## src/rtl/phase_sequencer.sv

```systemverilog
// Instruction-phase controller: walks NUM_PHASES enable/done handshakes per instruction,
// with single-step issue, per-phase WAIT timeout, retired-instruction count and halt/fault hold.
//
// state  | meaning
// IDLE   | waiting for run (and step when step_mode=1)
// ISSUE  | one-cycle phase_en[k] pulse, WAIT timer cleared
// WAIT   | waiting for phase_done from unit k, timer running
// RETIRE | instruction complete, retired count bumped, exit_req sampled
// HALT   | stopped by exit_req, held until clr
// FAULT  | phase k exceeded TIMEOUT WAIT cycles, held until clr
module phase_sequencer #(
   parameter int NUM_PHASES = 3,
   parameter int CNT_W      = 16,
   parameter int TIMEOUT    = 255
) (
   input  logic                          clk,
   input  logic                          rstn,
   input  logic                          run,
   input  logic                          step_mode,
   input  logic                          step,
   input  logic                          clr,
   input  logic                          phase_done,
   input  logic                          exit_req,
   output logic [NUM_PHASES-1:0]         phase_en,
   output logic [$clog2(NUM_PHASES)-1:0] phase_idx,
   output logic                          busy,
   output logic                          halted,
   output logic                          timeout_err,
   output logic [CNT_W-1:0]              retired
);

   localparam int                    IDX_W = $clog2(NUM_PHASES);
   localparam logic [IDX_W-1:0]      LAST  = IDX_W'(NUM_PHASES - 1);
   localparam logic [15:0]           TO_M1 = 16'(TIMEOUT - 1);
   localparam logic [NUM_PHASES-1:0] ONE   = NUM_PHASES'(1);

   typedef enum logic [2:0] {
      S_IDLE,
      S_ISSUE,
      S_WAIT,
      S_RETIRE,
      S_HALT,
      S_FAULT
   } state_t;

   state_t           state, state_d;
   logic [IDX_W-1:0] k, k_d;
   logic [15:0]      timer, timer_d;
   logic [CNT_W-1:0] retired_d;

   always_ff @(posedge clk or negedge rstn) begin
      if (!rstn) begin
         state   <= S_IDLE;
         k       <= '0;
         timer   <= '0;
         retired <= '0;
      end else begin
         state   <= state_d;
         k       <= k_d;
         timer   <= timer_d;
         retired <= retired_d;
      end
   end

   always_comb begin
      state_d   = state;
      k_d       = k;
      timer_d   = timer;
      retired_d = retired;
      case (state)
         S_IDLE: begin
            if (run && (!step_mode || step)) begin
               state_d = S_ISSUE;
               k_d     = '0;
            end
         end
         S_ISSUE: begin
            timer_d = '0;
            state_d = S_WAIT;
         end
         S_WAIT: begin
            timer_d = timer + 16'd1;
            // a done arriving on the final allowed cycle takes priority over the fault
            if (phase_done) begin
               if (k == LAST) begin
                  state_d = S_RETIRE;
               end else begin
                  k_d     = k + 1'b1;
                  state_d = S_ISSUE;
               end
            end else if ((TIMEOUT != 0) && (timer == TO_M1)) begin
               state_d = S_FAULT;
            end
         end
         S_RETIRE: begin
            retired_d = retired + 1'b1;
            k_d       = '0;
            if (exit_req) begin
               state_d = S_HALT;
            end else if (run && !step_mode) begin
               state_d = S_ISSUE;
            end else begin
               state_d = S_IDLE;
            end
         end
         S_HALT, S_FAULT: begin
            if (clr) begin
               state_d = S_IDLE;
               k_d     = '0;
            end
         end
         default: begin
            state_d = S_IDLE;
            k_d     = '0;
         end
      endcase
   end

   assign phase_en    = (state == S_ISSUE) ? (ONE << k) : '0;
   assign phase_idx   = k;
   assign busy        = (state == S_ISSUE) || (state == S_WAIT) || (state == S_RETIRE);
   assign halted      = (state == S_HALT);
   assign timeout_err = (state == S_FAULT);

endmodule

```

## config.mk

```make
export PLATFORM = asap7
export DESIGN_NAME = phase_sequencer
export DESIGN_NICKNAME = d
export VERILOG_FILES = /design/src/rtl/phase_sequencer.sv
export SDC_FILE = /design/constraint.sdc
export NUM_CORES = 1
export LEC_CHECK = 0
export BUFFER_PORTS_ARGS = -buffer_cell BUFx2_ASAP7_75t_R
export CORE_ASPECT_RATIO = 1.75
export CORE_MARGIN = 0.5
export CORE_UTILIZATION = 55
export CORNER = TC
export DETAILED_ROUTE_END_ITERATION = 8
export PLACE_DENSITY = 0.83
export SETUP_SLACK_MARGIN = 20.0
export SLEW_MARGIN = 20
export SYNTH_ARGS = -nofsm -noshare
export SYNTH_HDL_FRONTEND = slang
export SYNTH_SLANG_ARGS = --single-unit
```

## constraint.sdc

```tcl
# times in ps, capacitances in fF
create_clock -name clk -period 340 [get_ports clk]
set_clock_uncertainty 20 [all_clocks]
set_input_delay 34 -clock clk [delete_from_list [all_inputs] [get_ports clk]]
set_output_delay 34 -clock clk [all_outputs]
set_load 1 [all_outputs]
```

==> run summary, run 1 <==
outcome -> finished, violations left
failing checks -> hold timing
CTS tree -> built
total CTS buffers -> 5
Buffers & Inverters on Critical Path -> 0
largest net degree at the start of global routing -> 38
clock-pin transition on the worst setup and hold timing paths -> 35 ps
synth unique cells -> 28
CP max stage delay -> 79 ps
dpl hpwl -> 386 um
Longest Clk Path Bufs -> 2
Max Freq -> 3180 MHz
Final Hold Viols -> 8
Final setup viols -> 0
die height -> 10.7 um
Layout Nets -> 302
Slowest-stage cell, CP -> DFFASRHQNx1
RR Startpoint -> timer[0]$_DFFE_PN0P_
RSZ-0062 raised after global routing -> no
Area growth, synth to finish -> 23.6%
gr ovfl total -> 0
Synth top area share -> 0.474
sequential share of power -> 0.366
global-route wire length before repair -> 833 um
H-tree depth -> 2
DR iter-0 viols -> 50
gp weighted congestion -> 0.504
fin crit share -> 0.926
placed insts -> 352
Slew headroom -> 0.454
worst-path cell chain -> OR4x1 > OR4x2 > OR3x1 > OA211x2 > AO21x2
vias in the first global route -> 2019
layout cell share with drive strength beyond 1 -> 0.298
buffer count from post-CTS setup fixing -> 0
Area contributors post-synth -> DFFASRHQNx1 (47%), INVx1 (6.1%), XNOR2x2 (5.4%)
Crit. Startpoint -> timer[0]$_DFFE_PN0P_
Final Max Tran Viols -> 0
worst slew pin tran -> 175 ps
ant diodes -> 0
Root Driver -> BUFx2
drt via density -> 5.82
Post-DRT Antenna Nets -> 0
CP required -> 372 ps
Die ar. -> 70.1 um^2
worst hold path class -> input pin to asynchronous set/reset pin
clock network power share -> 0.201
CP Class -> flop to flop
post-layout min period -> 315 ps
Mapped Area -> 29.6 um^2
power density cells -> 9690 mW/mm^2
worst skew pair latency -> 54 ps
routed vias -> 2126
CP top delay family -> simple AND/OR/NAND/NOR gates
flops & latches, synth -> 37
Layout Cells excl Fill -> 365
switching pwr -> 144 uW
Startpoint Class -> flop
IO Count -> 32
# rows -> 35
CORE AREA -> 51.5 um^2
Critical Path AT -> 346 ps
sw frac -> 0.406
Pre-Repair DR Iteration Count -> 3
Syn Area/Cell -> 0.138 um^2
Routed wire per std cell -> 1.36 um
YS warnings -> 1
final WL -> 496 um
largest fanout on the critical path -> 11
DIE WIDTH -> 6.55 um
total clock sinks -> 37
Total Routing Usage GR -> 0.0923
Mapped Cells -> 215
Leak -> 26.6 nW
Internal Pwr Total -> 210 uW
setup TNS -> 0 ps
worst hold slack -> -6.07 ps
VDD IR max -> 5.31 mV
DRC viols -> 0
Initial Util -> 0.574
Comb pwr share -> 0.433
post-synthesis sequential area ratio -> 0.474
Synth area leader -> DFFASRHQNx1
Final Power -> 355 uW
critical path capture point type -> flop
number of I/O port buffers -> 31
Max Cap Violations -> 0
worst paths after layout:
check | endpoint | slack [ps] | cells past startpoint
max reg2reg | timer[12]$_DFFE_PN0P_ | 25 | 5
min | timer[8]$_DFFE_PN0P_ | -6 | 2
max | timer[12]$_DFFE_PN0P_ | 25 | 5
max in group asynchronous | retired[15]$_DFFE_PN0P_ | 260 | 2
min in group clk | state[1]$_DFFE_PN0P_ | 9 | 5
min reg2reg | retired[10]$_DFFE_PN0P_ | 40 | 1
placed cells by master (no fill, tap or decap), drive strengths merged:
cell type / instances
DFFASRHQN: 37
BUF: 47
INV: 44
AO21: 16
AOI21: 2
OAI21: 6
OA211: 6
OR3: 15
AO221: 1
OR5: 5
AND5: 1
TIEHI: 37
OR4: 8
NOR2: 12
AND3: 15
OR2: 5
OA21: 1
AO32: 2
AO22: 1
XNOR2: 11
NAND3: 1
AND2: 12
AND4: 5
NAND2: 5
worst reg2reg max path: cells and delay by family (launching register included):
kind             cells  stage delay [ps]
AO/OA/AOI/OAI        2               61
AND/OR/NAND/NOR      3              153
flip-flops           1               79
Yosys cell counts:
cell	n
OA21x2	1
OR2x2	5
AND5x1	1
NAND2x1	5
AO221x1	1
BUFx6f	1
OR5x1	5
AO32x1	2
INVx3	1
OA211x2	6
AND4x1	5
NOR2x1	12
AND2x2	12
AOI21x1	2
AND3x1	15
OR3x1	15
XNOR2x2	10
OAI21x1	6
XNOR2x1	1
AO22x1	1
INVx1	41
AO21x1	15
DFFASRHQNx1	37
AO21x2	1
TIEHIx1	1
BUFx2	4
NAND3x1	1
OR4x1	8
area by class of cell:
class                      count  area, um^2
clock buffer                   6       0.539
fill                         279        15.0
multi-input combinational    130        13.3
tap                           70        2.04
timing repair buffer          41        3.06
tie                           37        1.62
clock inverter                 2       0.160
sequential                    37        14.0
inverter                      42        1.88
kinds of logic after synthesis:
kind of cell	after synthesis	share of synthesized area
AOI/OAI and AO/OA	35	0.124
xor gates and xnor gates	11	0.0601
buffers and inverters	47	0.0778
DFF	37	0.474
other	1	0.00148
and+or+nand+nor	84	0.263
metal layers:
metal,part of all wire,track usage,wire (um),vias up
M2,0.32,0.175,159,1161
M1,-,-,-,838
M7,0,0,0,-
M6,0,0,0,0
M5,0.034,0.0273,17,0
M3,0.58,0.218,286,100
M4,0.065,0.0219,32,27
registers in the layout (all words and copies together), names as in the netlist:
| signal | count |
|---|---|
| timer | 16 |
| retired | 16 |
| state | 3 |
| phase_idx | 2 |
power by group through the flow:
stage / clock network, mW / registers, mW / logic [mW]
2_1_floorplan: 0 / 0.132 / 0.112
3_3_place_gp: 0 / 0.132 / 0.147
3_5_place_dp: 0 / 0.132 / 0.148
4_1_cts: 0.0723 / 0.129 / 0.153
5_1_grt: 0.0763 / 0.131 / 0.160
6_report: 0.0712 / 0.130 / 0.154
through the flow:
stage / util / cell area (um^2) / setup slack (ps)
3_3_place_gp: 0.688 / 35.5 / 29.9
5_1_grt: 0.710 / 36.6 / 22.9
4_1_cts: 0.709 / 36.6 / 21.8
3_5_place_dp: 0.688 / 35.5 / 25.2
6_report: 0.710 / 36.6 / 25.3
2_1_floorplan: - / 31.2 / 31.1
timing repair:
action / 4_1_cts / 5_1_grt
resized for setup: 1 / 2
cloned: 0 / 0
hold endpoints to repair: 39 / 0
hold buffers: 5 / 0
setup endpoints to repair: 3 / 4
(Power assumes the default switching activity.)
==> run 2: changes to the inputs <==
CORE_ASPECT_RATIO = 1.4   (was 1.75)
==> run 2 against run 1 <==
Against the previous run:
- the flow now finishes without violations
- via count is 0.52% lower
- setup slack improved by 5.0 ps
- critical path type unchanged
- critical endpoint is now retired[15]$_DFFE_PN0P_
- clock power is 6.3% lower
- sequential share of layout area grew 0.20 points
- first-iteration DRC count shrank 24%
- register-to-register slack better by 5 ps
- final area shrank 0.52%
==> run summary, run 2 (synthesized netlist as in run 1, its figures left out) <==
Final setup viols -> 0 (unchanged)
CP required -> 360 ps (-12 ps)
worst slew pin tran -> 159 ps (-15.8 ps)
post-layout min period -> 310 ps (-5.02 ps)
DIE WIDTH -> 7.20 um (+10%)
routed wl M3 -> 288 um (+0.70%)
largest net degree at the start of global routing -> 38 (unchanged)
Pre-Repair DR Iteration Count -> 3 (unchanged)
Root Driver -> BUFx2
switching pwr -> 147 uW (+1.7%)
number of I/O port buffers -> 31 (unchanged)
DP Worst Slack -> 36.8 ps (+11.6 ps)
global-route wire length before repair -> 857 um (+2.9%)
vias in the first global route -> 2051 (+1.6%)
DR iter-0 viols -> 38 (-24%)
setup ws final -> 30.3 ps (+5.02 ps)
gp weighted congestion -> 0.497 (-1.3%)
die height -> 9.68 um (-9.6%)
register-to-register path setup slack -> 30 ps (+5 ps)
# rows -> 31 (-11%)
final WL -> 514 um (+3.6%)
total CTS buffers -> 5 (unchanged)
H-tree depth -> 2 (unchanged)
CP Class -> flop to flop
Leak -> 26.6 nW (+0.11%)
Die ar. -> 69.7 um^2 (-0.54%)
Hold EP -> state[1]$_DFFE_PN0P_
hold_sp -> phase_done
Final Max Tran Viols -> 0 (unchanged)
clock-pin transition on the worst setup and hold timing paths -> 37 ps (+2 ps)
CTS tree -> built
DRC viols -> 0 (unchanged)
worst skew pair latency -> 54 ps (about the same)
Regs by FF count -> retired x16, timer x16, state x3
Final Hold Viols -> 0 (-8)
most frequent cells in the layout -> BUFx2 (43), INVx1 (41), DFFASRHQNx1 (37), TIEHIx1 (37)
Routed wire per std cell -> 1.43 um (+5.4%)
M2 Wirelength -> 166 um (+4.4%)
IO Count -> 32 (unchanged)
setup TNS -> 0 ps (unchanged)
worst hold path class -> input pin to flop
dpl hpwl -> 397 um (+2.8%)
layout cell share with drive strength beyond 1 -> 0.296 (-0.00201)
gr ovfl total -> 0 (unchanged)
most common cell after layout, fill and taps aside -> BUFx2
Startpoint Class -> flop
Max Cap Violations -> 0 (unchanged)
Slew headroom -> 0.504 (+0.0493)
Internal Pwr Total -> 201 uW (-4.5%)
Comb pwr share -> 0.433 (about the same)
total clock sinks -> 37 (unchanged)
Max Freq -> 3230 MHz (+1.6%)
fin crit share -> 0.911 (-0.0148)
Longest Clk Path Bufs -> 2 (unchanged)
VDD IR max -> 2.94 mV (-45%)
M4 WL -> 42 um (+31%)
RSZ-0062 raised after global routing -> no
Post-DRT Antenna Nets -> 0 (unchanged)
clock network power share -> 0.192 (-0.009)
Layout Nets -> 304 (+0.66%)
outcome -> complete, no violations
WHS Path Cells -> 5
Critical Path AT -> 330 ps (-17 ps)
Total Routing Usage GR -> 0.0991 (+0.00676)
worst hold slack -> 10.2 ps (+16.2 ps)
largest fanout on the critical path -> 6 (-5)
CORE AREA -> 51.5 um^2 (about the same)
sequential share of power -> 0.375 (+0.009)
power density cells -> 9550 mW/mm^2 (-1.5%)
drt via density -> 5.89 (+1.1%)
Area growth, synth to finish -> 23.0%
Initial Util -> 0.574 (about the same)
RR Startpoint -> state[0]$_DFFE_PN0P_
cells on worst reg2reg path -> 5 (unchanged)
sw frac -> 0.422 (+0.0152)
routed vias -> 2115 (-0.52%)
ant diodes -> 0 (unchanged)
critical path capture point type -> flop
capturing point of the worst reg2reg path -> retired[15]$_DFFE_PN0P_
final core occ -> 0.706 (-0.00348)
-- run 2: worst max path at each step --
stage                    startpoint                       to  slack (ps)  depth (start not counted)
4_1_cts        state[2]$_DFFE_PN0P_              phase_en[2]          25                          4
3_5_place_dp   timer[0]$_DFFE_PN0P_     timer[6]$_DFFE_PN0P_          37                          6
3_3_place_gp   timer[0]$_DFFE_PN0P_     timer[6]$_DFFE_PN0P_          38                          6
2_1_floorplan  state[2]$_DFFE_PN0P_  retired[15]$_DFFE_PN0P_          31                          5
6_report       state[0]$_DFFE_PN0P_  retired[15]$_DFFE_PN0P_          30                          5
5_1_grt        state[0]$_DFFE_PN0P_  retired[15]$_DFFE_PN0P_          21                          5
-- run 2: area by class of cell --
type	count	area, um^2
well taps	62	1.81
multi-input cells	130	13.2
clock buffers	5	0.365
repair buffers	43	3.21
clock inverters	3	0.262
flip-flops and latches	37	14.0
tie cells	37	1.62
fillers	296	15.1
inverters	42	1.87
-- run 2: timing repair --
action,in CTS,in global routing
hold endpoints to repair,39,0
setup buffers,1,0
pin swaps,0,0
endpoints found under the setup margin,3,3
gates resized for setup,0,1
hold buffers,7,0
-- run 2: critical path, cell delays in order (launching register included) --
cell	delay (ps)
DFFASRHQNx1	72
BUFx3	30
OR5x1	56
OR5x1	63
OR3x1	41
XNOR2x1	14
-- run 2: power by group through the flow --
stage | Sequential (mW) | Combinational (mW) | Clock [mW]
CTS | 0.130 | 0.150 | 0.0673
finish | 0.130 | 0.151 | 0.0667
global route | 0.132 | 0.159 | 0.0709
global placement | 0.135 | 0.139 | 0
detailed placement | 0.136 | 0.140 | 0
floorplan | 0.132 | 0.112 | 0
-- run 2: through the flow --
stage,instances,power (mW),area (um^2)
after detailed placement,343,0.276,35.2
after CTS,359,0.347,36.4
after floorplan,251,0.244,31.2
final,359,0.348,36.4
after global routing,359,0.361,36.4
after global placement,343,0.274,35.2
-- run 2: layer usage --
metal	GRT usage	part of all wire	vias to the layer above
M1	-	-	842
M5	0.0291	0.033	0
M4	0.0307	0.082	25
M7	0	0	-
M6	0	0	0
M2	0.195	0.32	1137
M3	0.225	0.56	111
==> run 3: changes to the inputs <==
BUFFER_PORTS_ARGS = unset   (was -buffer_cell BUFx2_ASAP7_75t_R)
DONT_BUFFER_PORTS = 1   (was unset)
PLACE_DENSITY = 0.78   (was 0.83)
==> run 3 against run 2 <==
Against the previous run:
- combinational power is 3% lower
- core utilization is 3.1 points lower
- worst hold slack worse by 8.3 ps
- global-route usage is 0.43 points lower
- non-clock buffer count is 26 lower
- critical path type unchanged
- sequential share of layout area is 1.7 points higher
- routed wire length is 4.7% lower
- final cell count is 7.2% lower
- clock-buffer cell count is 3 higher
- fmax is 0.93% lower
==> run summary, run 3 (synthesized netlist as in run 1, its figures left out) <==
Leak -> 24.4 nW (-8.5%)
Longest Clk Path Bufs -> 2 (unchanged)
Root Driver -> BUFx2
clock network power share -> 0.233 (+0.041)
outcome -> complete, no violations
final WL -> 490 um (-4.7%)
Regs by FF count -> retired x16, timer x16, state x3
Final Hold Viols -> 0 (unchanged)
Max Cap Violations -> 0 (unchanged)
CORE AREA -> 51.5 um^2 (unchanged)
post-layout min period -> 313 ps (+2.91 ps)
Startpoint Class -> flop
RSZ-0062 raised after global routing -> no
Final Power -> 360 uW (+3.5%)
dpl hpwl -> 364 um (-8.2%)
number of I/O port buffers -> 0 (-100%)
Layout Cells excl Fill -> 333 (-7.2%)
power density cells -> 10300 mW/mm^2 (+8.2%)
global-route wire length before repair -> 816 um (-4.8%)
IO Count -> 32 (unchanged)
Pre-Repair DR Iteration Count -> 4 (+1)
gp weighted congestion -> 0.523 (+5.1%)
most common cell after layout, fill and taps aside -> INVx1
Final setup viols -> 0 (unchanged)
DR iter-0 viols -> 23 (-39%)
clock-pin transition on the worst setup and hold timing paths -> 33 ps (-4 ps)
largest net degree at the start of global routing -> 38 (unchanged)
Internal Pwr Total -> 221 uW (+9.9%)
sequential share of power -> 0.361 (-0.014)
vias in the first global route -> 1960 (-4.4%)
switching pwr -> 139 uW (-5.2%)
CTS tree -> built
critical path capture point type -> flop
Routed wire per std cell -> 1.47 um (+2.8%)
H-tree depth -> 2 (unchanged)
Max Freq -> 3200 MHz (-0.93%)
routed vias -> 2013 (-4.8%)
Total Routing Usage GR -> 0.0948 (-0.00430)
# rows -> 31 (unchanged)
total clock sinks -> 37 (unchanged)
gr ovfl total -> 0 (unchanged)
DRC viols -> 0 (unchanged)
Initial Util -> 0.574 (unchanged)
most frequent cells in the layout -> INVx1 (41), DFFASRHQNx1 (37), TIEHIx1 (37)
VDD IR max -> 2.63 mV (-11%)
DIE WIDTH -> 7.20 um (unchanged)
Layout Nets -> 278 (-8.6%)
worst hold path class -> input pin to asynchronous set/reset pin
largest fanout on the critical path -> 11 (+5)
worst skew pair latency -> 53 ps (about the same)
layout cell share with drive strength beyond 1 -> 0.229 (-0.0675)
CP required -> 370 ps (+10 ps)
Area growth, synth to finish -> 17.6%
setup TNS -> 0 ps (unchanged)
total CTS buffers -> 5 (unchanged)
placed insts -> 315 (-8.2%)
Die ar. -> 69.7 um^2 (unchanged)
worst slew pin tran -> 158 ps (-0.706 ps)
ant diodes -> 0 (unchanged)
Final Max Tran Viols -> 0 (unchanged)
Critical Path AT -> 343 ps (+13 ps)
die height -> 9.68 um (unchanged)
Comb pwr share -> 0.406 (-0.027)
Slew headroom -> 0.506 (+0.00221)
CP Class -> flop to flop
Post-DRT Antenna Nets -> 0 (unchanged)
sw frac -> 0.386 (-0.0356)
fin crit share -> 0.919 (+0.00856)
drt via density -> 6.05 (+2.6%)
[run 3: power by group through the flow]
stage | sequential (mW) | combinational [mW] | clock, mW
2_1_floorplan | 0.132 | 0.112 | 0
3_3_place_gp | 0.133 | 0.132 | 0
3_5_place_dp | 0.134 | 0.132 | 0
4_1_cts | 0.130 | 0.140 | 0.0853
5_1_grt | 0.131 | 0.154 | 0.0890
6_report | 0.130 | 0.146 | 0.0837
[run 3: critical path, cell delays in order, from the launching register on]
cell and delay [ps]:
DFFASRHQNx1 77, OR4x1 44, OR4x2 64, OR3x1 43
OA211x2 35, AO21x2 26
[run 3: repair_timing]
| action | CTS | global route |
|---|---|---|
| setup buffers | 0 | 1 |
| resized for setup | 0 | 2 |
| setup endpoints to repair | 0 | 5 |
| hold buffers | 9 | 0 |
| endpoints found under the hold margin | 42 | 0 |
[run 3: worst paths after layout]
kind | from | end | slack, ps | cells past startpoint
min in group clk | clr | state[0]$_DFFE_PN0P_ | 5 | 4
setup / recovery | timer[0]$_DFFE_PN0P_ | timer[12]$_DFFE_PN0P_ | 27 | 5
hold reg to reg | retired[10]$_DFFE_PN0P_ | retired[10]$_DFFE_PN0P_ | 40 | 1
max in group asynchronous | rstn | phase_idx[1]$_DFFE_PN0P_ | 263 | 2
hold / removal | rstn | timer[12]$_DFFE_PN0P_ | 2 | 2
setup reg to reg | timer[0]$_DFFE_PN0P_ | timer[12]$_DFFE_PN0P_ | 27 | 5
[run 3: layout make-up]
type                       count  area (um^2)
tap                           62         1.81
sequential                    37         14.0
inverter                      42         1.87
clock buffer                   8        0.846
timing repair buffer          17         1.41
multi-input combinational    130         13.2
tie                           37         1.62
fill                         283         16.7
[run 3: routing by layer]
metal,part of all wire,vias up,routed length (um),global-route usage
M7,0,-,0,0
M5,0.037,0,18,0.0291
M2,0.33,1093,164,0.184
M3,0.54,105,266,0.217
M6,0,0,0,0
M1,-,791,-,-
M4,0.082,24,40,0.0277
[run 3: per-stage QoR]
step	utilization	hold WS [ps]	worst slack, ps	area, um^2
detailed placement	0.643	-6.66	24.2	33.2
finish	0.676	1.87	27.4	34.8
global route	0.676	2.51	20.4	34.8
CTS	0.673	3.17	21.1	34.7
global placement	0.643	-6.57	29.0	33.2
floorplan	-	-7.16	31.1	31.2
